## config.mk

```make
export PLATFORM = ihp-sg13g2
export DESIGN_NAME = seg_phase_scheduler_flat
export DESIGN_NICKNAME = d
export VERILOG_FILES = /design/src/rtl/seg_pkg.sv /design/src/rtl/seg_phase_scheduler_if.sv /design/src/rtl/seg_tick_gen.sv /design/src/rtl/seg_phase_scheduler.sv /design/src/flat_wrapper.sv
export SDC_FILE = /design/constraint.sdc
export NUM_CORES = 1
export LEC_CHECK = 0
export BUFFER_PORTS_ARGS = -buffer_cell sg13g2_buf_4
export CAP_MARGIN = 10
export CELL_PAD_IN_SITES_DETAIL_PLACEMENT = 1
export CELL_PAD_IN_SITES_GLOBAL_PLACEMENT = 1
export CORE_ASPECT_RATIO = 0.7
export CORE_MARGIN = 24
export CORE_UTILIZATION = 44
export CTS_BUF_LIST = sg13g2_buf_4 sg13g2_buf_8
export DETAILED_ROUTE_END_ITERATION = 10
export GPL_TIMING_DRIVEN = 1
export PLACE_DENSITY = 0.94
export SYNTH_ARGS = -nofsm -noshare
export SYNTH_HDL_FRONTEND = slang
export SYNTH_HIERARCHICAL = 1
export SYNTH_SLANG_ARGS = --single-unit
```

## constraint.sdc

```tcl
create_clock -name clock -period 2.01 [get_ports clock]
set_input_delay 0.3015 -clock clock [delete_from_list [all_inputs] [get_ports clock]]
set_output_delay 0.3015 -clock clock [all_outputs]
set_load 0.005 [all_outputs]
```

## src/rtl/seg_pkg.sv

```systemverilog
// Shared phase encodings and display constants for the seven-segment scheduler slice.
// No logic, so no latency; no flow control involved.
// Imported by the scheduler, its interface users and the testbench.
package seg_pkg;

    typedef enum logic [1:0] {
        PH_SRC0 = 2'd0,
        PH_SRC1 = 2'd1,
        PH_SRC2 = 2'd2
    } phase_t;

    localparam logic [6:0] SEG_BLANK = 7'h7F;
    localparam logic [3:0] AN_OFF    = 4'hF;

    // A dwell of zero would never expire, so it is treated as a single tick.
    function automatic int dwell_eff(input int d);
        return (d < 1) ? 1 : d;
    endfunction

    function automatic phase_t phase_after(input phase_t p);
        case (p)
            PH_SRC0: return PH_SRC1;
            PH_SRC1: return PH_SRC2;
            default: return PH_SRC0;
        endcase
    endfunction

endpackage

```

## src/rtl/seg_phase_scheduler_if.sv

```systemverilog
// Control, source and display-pin bundle between animation generators and the scheduler.
// Pure wiring, zero latency; no backpressure, display pins are always accepted.
// master = source/control side, slave = scheduler.
interface seg_phase_scheduler_if;

    logic [3:0] blank;
    logic       pause;
    logic       next;
    logic [3:0] src0_an;
    logic [6:0] src0_seg;
    logic [3:0] src1_an;
    logic [6:0] src1_seg;
    logic [3:0] src2_an;
    logic [6:0] src2_seg;
    logic [3:0] an;
    logic [6:0] seg;
    logic [1:0] phase;
    logic       tick;

    modport master (
        output blank, pause, next,
        output src0_an, src0_seg, src1_an, src1_seg, src2_an, src2_seg,
        input  an, seg, phase, tick
    );

    modport slave (
        input  blank, pause, next,
        input  src0_an, src0_seg, src1_an, src1_seg, src2_an, src2_seg,
        output an, seg, phase, tick
    );

endinterface

```

## src/rtl/seg_tick_gen.sv

```systemverilog
// Free-running prescaler: wrap is high on the last count, tick is wrap registered.
// tick lags wrap by one cycle; no backpressure, it never stalls.
// Reusable by the animation sources for their own frame rates.
module seg_tick_gen #(
    parameter int TICK_DIV = 25000000
) (
    input  logic clock,
    input  logic start,
    output logic wrap,
    output logic tick
);

    localparam int DIV = (TICK_DIV < 1) ? 1 : TICK_DIV;
    localparam int CW  = (DIV > 1) ? $clog2(DIV) : 1;
    localparam logic [CW-1:0] LAST = CW'(DIV - 1);

    logic [CW-1:0] cnt;

    assign wrap = (cnt == LAST);

    always_ff @(posedge clock or posedge start) begin
        if (start) begin
            cnt  <= '0;
            tick <= 1'b0;
        end else begin
            tick <= wrap;
            cnt  <= wrap ? '0 : cnt + CW'(1);
        end
    end

endmodule

```

## src/rtl/seg_phase_scheduler.sv

```systemverilog
// Time-shares one 4-digit display between three sources in programmable dwell phases.
// an/seg follow the pre-edge phase with one cycle latency; no backpressure, pins always accept.
// pause freezes dwell counting only; next skips a phase immediately unless phase 2 is terminal.
module seg_phase_scheduler
    import seg_pkg::*;
#(
    parameter int TICK_DIV = 25000000,
    parameter int DWELL0   = 8,
    parameter int DWELL1   = 4,
    parameter int DWELL2   = 8,
    parameter int LOOP     = 0
) (
    input  logic                  clock,
    input  logic                  start,
    seg_phase_scheduler_if.slave  bus
);

    localparam int D0   = dwell_eff(DWELL0);
    localparam int D1   = dwell_eff(DWELL1);
    localparam int D2   = dwell_eff(DWELL2);
    localparam int D01  = (D0 > D1) ? D0 : D1;
    localparam int DMAX = (D01 > D2) ? D01 : D2;
    localparam int DW   = $clog2(DMAX) + 1;

    logic          wrap;
    logic          tick;
    phase_t        ph;
    logic [DW-1:0] dwell;
    logic [DW-1:0] last;
    logic [3:0]    sel_an;
    logic [6:0]    sel_seg;
    logic [3:0]    an_q;
    logic [6:0]    seg_q;
    logic          terminal;
    logic          count_en;
    logic          expired;
    logic          adv;

    seg_tick_gen #(.TICK_DIV(TICK_DIV)) u_tick (
        .clock (clock),
        .start (start),
        .wrap  (wrap),
        .tick  (tick)
    );

    always_comb begin
        last    = DW'(D0 - 1);
        sel_an  = bus.src0_an;
        sel_seg = bus.src0_seg;
        case (ph)
            PH_SRC0: begin
                last    = DW'(D0 - 1);
                sel_an  = bus.src0_an;
                sel_seg = bus.src0_seg;
            end
            PH_SRC1: begin
                last    = DW'(D1 - 1);
                sel_an  = bus.src1_an;
                sel_seg = bus.src1_seg;
            end
            PH_SRC2: begin
                last    = DW'(D2 - 1);
                sel_an  = bus.src2_an;
                sel_seg = bus.src2_seg;
            end
            default: begin
                sel_an  = AN_OFF;
                sel_seg = SEG_BLANK;
            end
        endcase
    end

    // Dwell counts on the prescaler's terminal count so the phase moves on the same
    // edge that raises tick, keeping phase changes on whole tick boundaries.
    assign terminal = (ph == PH_SRC2) && (LOOP == 0);
    assign count_en = wrap && !bus.pause && !terminal;
    assign expired  = count_en && (dwell == last);
    assign adv      = !terminal && (bus.next || expired);

    always_ff @(posedge clock or posedge start) begin
        if (start) begin
            ph    <= PH_SRC0;
            dwell <= '0;
            an_q  <= AN_OFF;
            seg_q <= SEG_BLANK;
        end else begin
            an_q  <= sel_an | bus.blank;
            seg_q <= sel_seg;
            if (adv) begin
                ph    <= phase_after(ph);
                dwell <= '0;
            end else if (count_en) begin
                dwell <= dwell + DW'(1);
            end
        end
    end

    assign bus.an    = an_q;
    assign bus.seg   = seg_q;
    assign bus.phase = ph;
    assign bus.tick  = tick;

endmodule

```

## src/flat_wrapper.sv

```systemverilog
// flat-port wrapper written by rule: the top's interface ports become plain ports
module seg_phase_scheduler_flat import seg_pkg::*;
#(
    parameter int TICK_DIV = 25000000,
    parameter int DWELL0   = 8,
    parameter int DWELL1   = 4,
    parameter int DWELL2   = 8,
    parameter int LOOP     = 0
)
  (clock, start, bus_blank, bus_pause, bus_next, bus_src0_an, bus_src0_seg, bus_src1_an, bus_src1_seg, bus_src2_an, bus_src2_seg, bus_an, bus_seg, bus_phase, bus_tick);
  seg_phase_scheduler_if bus_i ();
  input  logic clock;
  input  logic start;
  input wire logic [$bits(bus_i.blank)-1:0] bus_blank;
  input wire logic [$bits(bus_i.pause)-1:0] bus_pause;
  input wire logic [$bits(bus_i.next)-1:0] bus_next;
  input wire logic [$bits(bus_i.src0_an)-1:0] bus_src0_an;
  input wire logic [$bits(bus_i.src0_seg)-1:0] bus_src0_seg;
  input wire logic [$bits(bus_i.src1_an)-1:0] bus_src1_an;
  input wire logic [$bits(bus_i.src1_seg)-1:0] bus_src1_seg;
  input wire logic [$bits(bus_i.src2_an)-1:0] bus_src2_an;
  input wire logic [$bits(bus_i.src2_seg)-1:0] bus_src2_seg;
  output wire logic [$bits(bus_i.an)-1:0] bus_an;
  output wire logic [$bits(bus_i.seg)-1:0] bus_seg;
  output wire logic [$bits(bus_i.phase)-1:0] bus_phase;
  output wire logic [$bits(bus_i.tick)-1:0] bus_tick;
  assign bus_i.blank = bus_blank;
  assign bus_i.pause = bus_pause;
  assign bus_i.next = bus_next;
  assign bus_i.src0_an = bus_src0_an;
  assign bus_i.src0_seg = bus_src0_seg;
  assign bus_i.src1_an = bus_src1_an;
  assign bus_i.src1_seg = bus_src1_seg;
  assign bus_i.src2_an = bus_src2_an;
  assign bus_i.src2_seg = bus_src2_seg;
  assign bus_an = bus_i.an;
  assign bus_seg = bus_i.seg;
  assign bus_phase = bus_i.phase;
  assign bus_tick = bus_i.tick;
  seg_phase_scheduler #(.TICK_DIV(TICK_DIV), .DWELL0(DWELL0), .DWELL1(DWELL1), .DWELL2(DWELL2), .LOOP(LOOP)) u_core (.clock(clock), .start(start), .bus(bus_i));
endmodule
```

==> impl_results.md, run 1 <==
- Run status: completed
- Nets: 356
- P_int: approximately 0.0014 W
- Maximum operating frequency: 597 MHz
- CTS buffer count: 9
- Max-fanout violation count: 0
- Initial antenna violation count: 0
- CTS tree: built
- # IOs: 55
- Switching Share: 14.9%
- Full die area: 21,100 um^2
- Sum Neg Setup Slack: 0 ns
- Clock network power share: 23.4%
- Final setup fails: 0
- Setup Buffers After CTS: 0
- Commonest cells after routing, fill and taps aside: 63 x buf_4, 43 x dfrbpq_1, 30 x inv_1
- Setup crit start kind: register
- Leakage power: around 230 nW
- CP required: 2.12 ns
- Max FO, Critical Path: 8
- Routed WL: approximately 9.7 mm
- Placed Area: ~4800 um^2
- Hold_buf cts: 0
- Initial core utilization: 47.2%
- Worst setup path startpoint: u_core/u_tick/cnt[0]
- GR Overflow Total: 0
- Cell row count: 20
- Final Max Slew Viols: 0
- Worst skew pair latency: roughly 0.24 ns
- Largest net degree at the start of global routing: 9
- Die Width: 164 um
- Final hold vios: 0
- Worst r2r dst: u_core/bus.phase[1]
- Tapcells inserted: 0
- Initial DRC Count: 91
- Clock Sinks: 43
- Peak VDD IR: ~3000 uV
- FILL cells: 588
- Synth Warn #: 5
- Synthesis-to-layout area growth: 21.7%
- Mapped Cells: 245
- TritonRoute pass-1 iters: 4
- Non-filler cells, final: 318
- CP Class: reg -> reg
- Register-to-Register Setup Slack: 0.34 ns
- Ys flop type: dfrbpq_1
- Number of max-cap violations: 0
- DRC Markers: 0
- Commonest non-fill, non-tap cell in the layout: buf_4
- Net count after synthesis: 286
- Seq/Total Area, Yosys: between 50% and 60%
- Worst reg-to-reg path cell count: 8
- Core Area: between 8000 and 9000 um^2
- CTS root buf: buf_4
- Hold Crit Class: in -> reg
- Period Utilization, post-route: 83.3%
- Die H: 129 um
- Vias/cell: ~6.3
- RSZ-0062 raised after global routing: no
- Fin Clk Skew: between 0.007 and 0.008 ns
- Avg Cell Area, Syn: about 17 um^2
- Post-Syn Area: 4110 um^2
- Distinct cells, synth: 34
- Multi-input gate area: 1700 um^2
- Worst setup margin: 0.335 ns
- Overall power: 0.00161 W
- Avg WL per Cell: 30.6 um
- Detailed Place HPWL: 7.85 mm
- Seq. cell area: between 2000 and 2500 um^2
- First-pass GRT wire length: 14.9 mm
- PwrDens: 322 nW/um^2
- Worst r2r src: u_core/u_tick/cnt[0]
- Via count: approximately 2,000
- Register clock-pin slew on the reported worst setup and hold paths: 0.05 ns
- Combinational fraction of design power: 5.5%
- Worst Setup End Kind: register
- GPL Wtd Cong: 0.526
- Worst Path Arrival: 1.79 ns
- Psw: 0.000239 W
- DP Worst Slack: between 0.3 and 0.4 ns
- Antenna viol nets, final: 0
- Sequential share of power: about 71%
- H-tree lvl count: 3
- Placed Instances: 304
- Clock tree buffer depth: 2
- Synthesized flop and latch total: 43
- Worst slew margin: a little under nine tenths
- Tmin final: around 1.7 ns
- Final Cell Area: ~5000 um^2
- Ant. Diodes: 0
- Vias in the first global route: 2,103
- Post-CTS resize count: 0
- Tightest Pin Transition: 0.370 ns
- Buffers on Ports: 54
- Share of post-route cells with drive strength above 1: 23.3%
- Capture point of the worst path: u_core/bus.phase[1]
- Total track usage: 6.46%
## stage by stage
stage	util (%)	hold slack, ns
floorplan	-	0.265
global placement	55.6	0.288
detailed placement	55.6	0.289
CTS	57.4	0.186
global route	57.4	0.169
finish	57.4	0.193
## critical path: stages, from the launching register on
cell and delay (ns):
dfrbpq_1 0.24, and4_1 0.22, nand3_1 0.16, nor4_1 0.24, buf_1 0.22, nand2b_1 0.13, nor3_1 0.16, nand3b_1 0.12
nand4_1 0.07
## per-layer routing
layer   wire [um]  up-vias  global-route usage [%]
Metal3       4130       20                    9.73
Metal1          -     1020                       -
Metal2       5520      951                    17.0
Metal4         64        0                       0
Metal5          0        -                       0
## worst min path at each step
stage / startpoint / endpoint / slack (ns) / depth (start not counted)
finish: bus_blank[0] / u_core/bus.an[0] / 0.19 / 2
global route: bus_blank[0] / u_core/bus.an[0] / 0.17 / 2
floorplan: u_core/u_tick/cnt[23] / u_core/u_tick/cnt[23] / 0.26 / 1
global placement: u_core/u_tick/cnt[3] / u_core/u_tick/cnt[3] / 0.29 / 1
CTS: bus_blank[2] / u_core/bus.an[2] / 0.19 / 2
detailed placement: u_core/u_tick/cnt[23] / u_core/u_tick/cnt[23] / 0.29 / 1
## power groups by stage
| stage | Clock (W) | Sequential [W] | Combinational, W |
|---|---|---|---|
| final | 0.000377 | 0.00114 | 0.0000883 |
| after global routing | 0.000416 | 0.00114 | 0.0000951 |
| after CTS | 0.000382 | 0.00114 | 0.0000896 |
| after detailed placement | 0 | 0.00116 | 0.0000890 |
| after global placement | 0 | 0.00116 | 0.0000859 |
| after floorplan | 0 | 0.00116 | 0.0000223 |
## cell families (layout without fill, tap and decap cells)
group / count (synthesis) / in the layout / synth area share (%)
AND/OR/NAND/NOR: 107 / 107 / 25.6
AO/OA/AOI/OAI: 43 / 43 / 10.2
flip-flops: 43 / 43 / 51.3
buffers and inverters: 36 / 109 / 7.33
XOR/XNOR: 16 / 16 / 5.65
## layout make-up
type,instances,area share (%)
multi-input combinational,166,34.0
timing repair buffer,70,18.0
clock inverter,5,0.544
sequential,43,42.1
inverter,25,2.72
clock buffer,9,2.61
## Yosys cell counts, drive strengths merged, types with 2 or more instances
cell | count | share of area [%]
nand4 | 8 | 2.1
or3 | 6 | 2.1
xor2 | 3 | 1.1
buf | 11 | 4.0
nor2 | 9 | 1.6
a22oi | 5 | 1.3
o21ai | 20 | 4.4
a21oi | 14 | 3.1
and4 | 4 | 1.5
nor4 | 7 | 2.1
inv | 25 | 3.3
dfrbpq | 43 | 51
nor2b | 3 | 0.84
nand2b | 5 | 1.2
nand2 | 27 | 4.8
xnor2 | 13 | 4.6
and3 | 2 | 0.62
a21o | 2 | 0.62
nand3 | 16 | 3.5
a221oi | 2 | 0.71
nor3 | 5 | 1.3
nand3b | 6 | 1.9
and2 | 8 | 1.8
## state kept, by name, summed over array words and instances (netlist names)
name / flops
u_core/dwell: 4
u_core/u_tick/cnt: 25
u_core/bus.phase: 2
u_core/bus.an: 4
u_core/u_tick/tick: 1
u_core/bus.seg: 7
Power figures use the tool's default switching activity.
==> inputs of run 2 (changes only) <==
- CORE_UTILIZATION: 44 -> 40
- PLACE_DENSITY: 0.94 -> 0.9
- clock period: 2.01 -> 1.4 ns (I/O delays scaled with it)
==> run 2 against run 1 <==
The run now ends with negative setup slack unresolved. Critical path depth decreased by 1. Critical path type unchanged. Maximum frequency rose by 14%. Routed wire length shrank 0.29%. Critical endpoint is now u_core/dwell[3].
==> impl_results.md, run 2 (same netlist as run 1, synthesis figures left out) <==
- Switching Share: 14.7% (-0.20 points)
- Max FO, Critical Path: 3 (-5)
- Critical Path Stages: 7 (-1)
- CP Class: reg -> reg
- Placed Area: 5020 um^2 (+3.6%)
- Register-to-Register Setup Slack: -0.06 ns (-0.40 ns)
- FILL cells: 659 (+12%)
- Leakage power: 264 nW (+17%)
- Initial DRC Count: 98 (+7.7%)
- Slowest cell on the critical path: nor4_2
- Die Width: 169 um (+3.4%)
- Max reg flops: 25 (unchanged)
- Worst Path Arrival: 1.58 ns (-0.21 ns)
- Peak VDD IR: 3800 uV (+29%)
- Failing checks: negative setup slack
- Register clock-pin slew on the reported worst setup and hold paths: 0.05 ns (about the same)
- Hold_buf cts: 0 (unchanged)
- Non-filler cells, final: 347 (+9.1%)
- CP required: 1.51 ns (-0.61 ns)
- RSZ-0062 raised after global routing: yes
- GPL Wtd Cong: 0.575 (+9.1%)
- Worst reg-to-reg path cell count: 7 (-1)
- Clock tree buffer depth: 2 (unchanged)
- Period Utilization, post-route: 105% (+21 points)
- Initial antenna violation count: 0 (unchanged)
- DRC Markers: 0 (unchanged)
- Avg WL per Cell: 27.9 um (-8.6%)
- Hold Crit Class: in -> reg
- Largest net degree at the start of global routing: 9 (unchanged)
- Clock network power share: 23.4% (about the same)
- Final setup fails: 6 (+6)
- Final Max Slew Viols: 0 (unchanged)
- Multi-input gate area: 1760 um^2 (+3.5%)
- Run status: complete, but fails checks
- Share of post-route cells with drive strength above 1: 26.8% (+3.5 points)
- Worst Path Buf+Inv: 0 (-1)
- Clock Sinks: 43 (unchanged)
- Worst-path cell chain: nor4_2, nand4_1, nor4_2, nor2b_2, and4_2, and3_1, a21o_1
- Worst Setup End Kind: register
- Setup crit start kind: register
- Final Cell Area: 5290 um^2 (+5.8%)
- TritonRoute pass-1 iters: 4 (unchanged)
- Largest stage delay on the critical path: 0.22 ns (-0.02 ns)
- Worst r2r dst: u_core/dwell[3]
- Psw: 0.000338 W (+42%)
- Worst setup margin: -0.0647 ns (-0.400 ns)
- Worst skew pair latency: 0.23 ns (about the same)
- Biggest register: u_core/u_tick/cnt
- Vias in the first global route: 2,217 (+5.4%)
- Via count: 2,040 (+2.5%)
- Sequential share of power: 71.2% (about the same)
- Detailed Place HPWL: 7.58 mm (-3.4%)
- Buffers on Ports: 54 (unchanged)
- Cell count of the worst hold path: 2 (unchanged)
- Vias/cell: 5.88 (-6.1%)
- Tmin final: 1.46 ns (-0.210 ns)
- PwrDens: 436 nW/um^2 (+36%)
- DP Worst Slack: -0.0911 ns (-0.467 ns)
- # IOs: 55 (unchanged)
- Full die area: 22,500 um^2 (+6.6%)
- CTS root buf: buf_4
- Capture point of the worst path: u_core/dwell[3]
- Commonest non-fill, non-tap cell in the layout: buf_4
- Sum Neg Setup Slack: -0.164 ns (-0.164 ns)
- Initial core utilization: 42.8% (-4.4 points)
- Worst r2r src: u_core/u_tick/cnt[9]
- First-pass GRT wire length: 15.0 mm (+1.2%)
- H-tree lvl count: 3 (unchanged)
- Tightest Pin Transition: 0.287 ns (-0.0832 ns)
- Tapcells inserted: 0 (unchanged)
- Total track usage: 6.00% (-0.46 points)
- P_int: 0.00197 W (+44%)
- Maximum operating frequency: 683 MHz (+14%)
- Combinational fraction of design power: 5.4% (about the same)
- Routed WL: 9.69 mm (-0.29%)
- CTS buffer count: 9 (unchanged)
- Number of max-cap violations: 0 (unchanged)
- Worst slew margin: 88.5% (+3.3 points)
- Fin Clk Skew: 0.00491 ns (-0.00289 ns)
- Max-fanout violation count: 0 (unchanged)
- Antenna viol nets, final: 0 (unchanged)
- Die H: 133 um (+3.1%)
- Placed Instances: 322 (+5.9%)
- Cell row count: 21 (+5.0%)
- Core Area: 9600 um^2 (+10%)
- Core Util, Final: 55.1% (-2.3 points)
- CTS tree: built
- CP most frequent cell: nor4_2
- Seq. cell area: 2120 um^2 (+0.43%)
- Synthesis-to-layout area growth: 28.7%
- Nets: 385 (+8.1%)
- GR Overflow Total: 0 (unchanged)
- Commonest cells after routing, fill and taps aside: 63 x buf_4, 40 x buf_1, 38 x dfrbpq_1
- Final hold vios: 0 (unchanged)
- Crit path max-delay family: simple AND/OR/NAND/NOR gates
- Worst setup path startpoint: u_core/u_tick/cnt[9]
- Ant. Diodes: 0 (unchanged)
-- run 2: worst min-delay path by stage --
stage                           from                    end  slack, ns
2_1_floorplan   u_core/u_tick/cnt[0]   u_core/u_tick/cnt[0]       0.26
3_3_place_gp   u_core/u_tick/cnt[23]  u_core/u_tick/cnt[23]       0.28
3_5_place_dp    u_core/u_tick/cnt[3]   u_core/u_tick/cnt[3]       0.30
4_1_cts                 bus_blank[3]       u_core/bus.an[3]       0.09
5_1_grt                 bus_blank[3]       u_core/bus.an[3]       0.07
6_report                bus_blank[3]       u_core/bus.an[3]        0.1
-- run 2: stage by stage --
step | power [W] | hold slack (ns)
global route | 0.00238 | 0.0709
detailed placement | 0.00179 | 0.296
global placement | 0.00179 | 0.284
finish | 0.00231 | 0.0993
floorplan | 0.00170 | 0.257
CTS | 0.00232 | 0.0855
-- run 2: layout make-up --
| cell class | instances | share of cell area (%) |
|---|---|---|
| Inverter | 25 | 2.57 |
| Timing Repair Buffer | 99 | 21.2 |
| Clock inverter | 5 | 0.514 |
| Clock buffer | 9 | 2.47 |
| Multi-Input combinational cell | 166 | 33.3 |
| Sequential cell | 43 | 40.0 |
-- run 2: power groups by stage --
stage	clock network [W]	logic, W	registers, W
final	0.000540	0.000126	0.00164
after global routing	0.000603	0.000136	0.00164
after CTS	0.000551	0.000127	0.00164
after detailed placement	0	0.000127	0.00166
after global placement	0	0.000123	0.00166
after floorplan	0	0.0000320	0.00166
-- run 2: what timing repair did --
item / in CTS / in global routing
endpoints found under the hold margin: 0 / 0
setup buffers: 5 / 6
pin swaps: 3 / 2
resized for setup: 3 / 5
endpoints found under the setup margin: 5 / 18
-- run 2: metal layers --
layer	track usage, %	vias up	routed length (um)
Metal1	-	1082	-
Metal4	0.140	2	288
Metal2	14.0	902	4830
Metal5	0	-	6
Metal3	10.3	54	4560
==> inputs of run 3 (changes only) <==
- ABC_AREA: unset -> 1
- CORE_UTILIZATION: 40 -> 45
- PLACE_DENSITY: 0.9 -> 0.95
- clock period: 1.4 -> 1.8 ns (I/O delays scaled with it)
==> run 3 against run 2 <==
Setup slack improved by 0.13 ns. Global-route usage rose by 0.66 points. Worst hold slack improved by 0.057 ns. Sequential share of layout area rose by 2.6 points. First-iteration DRC count rose by 38%. Largest cell class unchanged. Highest routed layer is now Metal4. The run now ends clean. Count of clock-buffer cells in the layout did not move. Critical endpoint is now u_core/u_tick/cnt[24]. Register-to-register slack improved by 0.13 ns. Clock skew rose by 0.0022 ns.
==> impl_results.md, run 3 <==
- Antenna viol nets, final: 0 (unchanged)
- FILL cells: 544 (-17%)
- Vias/cell: 5.60 (-4.7%)
- PwrDens: 497 nW/um^2 (+14%)
- Synthesized flop and latch total: 43 (unchanged)
- First-pass GRT wire length: 14.5 mm (-3.7%)
- Tmin final: 1.74 ns (+0.271 ns)
- Die H: 125 um (-5.5%)
- Switching Share: 22.2% (+7.6 points)
- CTS tree: built
- Share of Yosys cell area claimed by the top area cell type: 54.6% (+3.3 points)
- Cell row count: 19 (-9.5%)
- Peak VDD IR: 4510 uV (+19%)
- Full die area: 19,900 um^2 (-11%)
- Tapcells inserted: 0 (unchanged)
- Core Area: 7930 um^2 (-17%)
- Commonest cells after routing, fill and taps aside: 63 x buf_4, 62 x inv_1, 42 x dfrbpq_1
- CTS buffer count: 9 (unchanged)
- Most frequent cell after synthesis: inv_1
- Share of post-route cells with drive strength above 1: 26.4% (-0.44 points)
- Sequential share of power: 61.0% (-10 points)
- Tightest Pin Transition: 0.263 ns (-0.0241 ns)
- Initial core utilization: 48.7% (+5.9 points)
- Synthesis-to-layout area growth: 28.3%
- Seq/Total Area, Yosys: 54.6% (+3.3 points)
- Distinct cells, synth: 26 (-24%)
- Max reg flops: 25 (unchanged)
- Largest cells by area after synthesis: dfrbpq_1 55%, inv_1 8.0%, a221oi_1 4.1%, nor2_1 3.9%, nand2_1 3.6%
- CP Class: reg -> reg
- Number of max-cap violations: 0 (unchanged)
- Avg WL per Cell: 28.6 um (+2.6%)
- Maximum operating frequency: 576 MHz (-16%)
- Clock network power share: 16.7% (-6.7 points)
- Final Cell Area: 4950 um^2 (-6.4%)
- Initial antenna violation count: 0 (unchanged)
- Synth Warn #: 5 (unchanged)
- Worst skew pair latency: 0.24 ns (about the same)
- CTS root buf: buf_4
- P_int: 0.00191 W (-2.9%)
- Post-synth top area cell: dfrbpq_1
- Psw: 0.000547 W (+62%)
- H-tree lvl count: 3 (unchanged)
- Register clock-pin slew on the reported worst setup and hold paths: 0.05 ns (about the same)
- Ant. Diodes: 0 (unchanged)
- Largest net degree at the start of global routing: 9 (unchanged)
- Worst r2r src: u_core/u_tick/cnt[1]
- Nets: 368 (-4.4%)
- Worst Path Arrival: 1.85 ns (+0.27 ns)
- Hold WS: 0.157 ns (+0.0573 ns)
- TritonRoute pass-1 iters: 4 (unchanged)
- Worst slew margin: 89.5% (+0.96 points)
- Clock Sinks: 43 (unchanged)
- DRC Markers: 0 (unchanged)
- Period Utilization, post-route: 96.4% (-8.2 points)
- Fin Clk Skew: 0.00715 ns (+0.00224 ns)
- Leakage power: 177 nW (-33%)
- Avg Cell Area, Syn: 15.9 um^2 (-4.9%)
- Biggest register: u_core/u_tick/cnt
- Run status: completed
- GR Overflow Total: 0 (unchanged)
- Die Width: 159 um (-6.2%)
- Worst setup path startpoint: u_core/u_tick/cnt[1]
- Commonest non-fill, non-tap cell in the layout: buf_4
- Worst Setup End Kind: register
- Combinational fraction of design power: 22.3% (+17 points)
- Detailed Place HPWL: 7.66 mm (+1.0%)
- Mapped Cells: 242 (-1.2%)
- Final Max Slew Viols: 0 (unchanged)
- Max-fanout violation count: 0 (unchanged)
- Hold Crit Class: in -> reg
- Synth top cells by count: 57 x inv_1, 43 x dfrbpq_1, 21 x nor2_1
- Clock tree buffer depth: 2 (unchanged)
- Post-Syn Area: 3860 um^2 (-6.1%)
- Via count: 1,848 (-9.4%)
- Hold_buf cts: 0 (unchanged)
- Vias in the first global route: 2,064 (-6.9%)
- Ys flop type: dfrbpq_1
- Max FO, Critical Path: 4 (+1)
- CP required: 1.91 ns (+0.40 ns)
- Buffers on Ports: 54 (unchanged)
- Final hold vios: 0 (unchanged)
- Routed WL: 9.45 mm (-2.5%)
- # IOs: 55 (unchanged)
- Placed Area: 4720 um^2 (-5.9%)
- Setup crit start kind: register
- GPL Wtd Cong: 0.458 (-20%)
- Total track usage: 6.66% (+0.66 points)
- Final setup fails: 0 (-6)
- Worst hold start: bus_blank[0]
- Initial DRC Count: 135 (+38%)
- Net count after synthesis: 283 (-1.0%)
==> run 3: critical path, cell delays in order, from the launching register on <==
cell and delay [ns]:
dfrbpq_1 0.21, nand2_2 0.09, nor3_2 0.13, nand4_1 0.17, nor3_2 0.11, nand3_1 0.15
nor3_2 0.16, nand3_1 0.17, nor3_2 0.18, nand2_1 0.09, nand2_1 0.05, nor2b_2 0.10
==> run 3: power groups by stage <==
stage          combinational, W  clock [W]  sequential [W]
2_1_floorplan          0.000270          0         0.00150
3_3_place_gp           0.000529          0         0.00151
3_5_place_dp           0.000555          0         0.00152
4_1_cts                0.000559   0.000413         0.00150
5_1_grt                0.000613   0.000454         0.00151
6_report               0.000548   0.000411         0.00150
==> run 3: area by class of cell <==
| cell class | count | area, um^2 | area share, % |
|---|---|---|---|
| Clock buffer | 9 | 131 | 2.64 |
| Clock inverter | 5 | 27.2 | 0.550 |
| Timing Repair Buffer | 77 | 953 | 19.2 |
| Inverter | 59 | 339 | 6.85 |
| Multi-Input combinational cell | 137 | 1390 | 28.1 |
| Sequential cell | 43 | 2110 | 42.6 |
==> run 3: per-stage QoR <==
stage	total power [W]	setup WS, ns	TNS [ns]	std cells	utilization, %
3_3_place_gp	0.00204	0.230	0	309	59.5
3_5_place_dp	0.00207	0.0122	0	309	59.5
4_1_cts	0.00248	0.0191	0	323	61.5
2_1_floorplan	0.00177	0.0753	0	242	-
5_1_grt	0.00258	-0.0667	-0.221	330	62.4
6_report	0.00246	0.0643	0	330	62.4
==> run 3: repair_timing <==
action,4_1_cts,5_1_grt
setup buffers,0,7
endpoints found under the hold margin,0,0
setup endpoints to repair,0,8
resized for setup,0,4
==> run 3: kinds of logic (layout without fill, tap and decap cells) <==
family | after synthesis | after routing | share of synthesized area (%)
AND/OR/NAND/NOR | 97 | 97 | 22.8
XOR/XNOR | 10 | 10 | 3.76
buffers and inverters | 62 | 150 | 9.83
AO/OA/AOI/OAI | 30 | 30 | 8.98
flip-flops | 43 | 43 | 54.6
==> run 3: per-layer routing <==
layer   vias up  GRT usage (%)  share of wire (%)  routed length, um
Metal2      817           18.2                 58               5500
Metal3       51           9.52                 37               3540
Metal4        0              0                4.3                408
Metal1      980              -                  -                  -
Metal5        -              0                  0                  0
==> run 3: final timing paths <==
check,to,slack (ns),cells past startpoint
max,u_core/u_tick/cnt[24],0.06,11
min,u_core/bus.an[0],0.16,2
max reg2reg,u_core/u_tick/cnt[24],0.06,11
min reg2reg,u_core/u_tick/cnt[0],0.28,1
max in group asynchronous,u_core/u_tick/cnt[3],1.20,3
min in group asynchronous,u_core/bus.seg[2],0.26,2
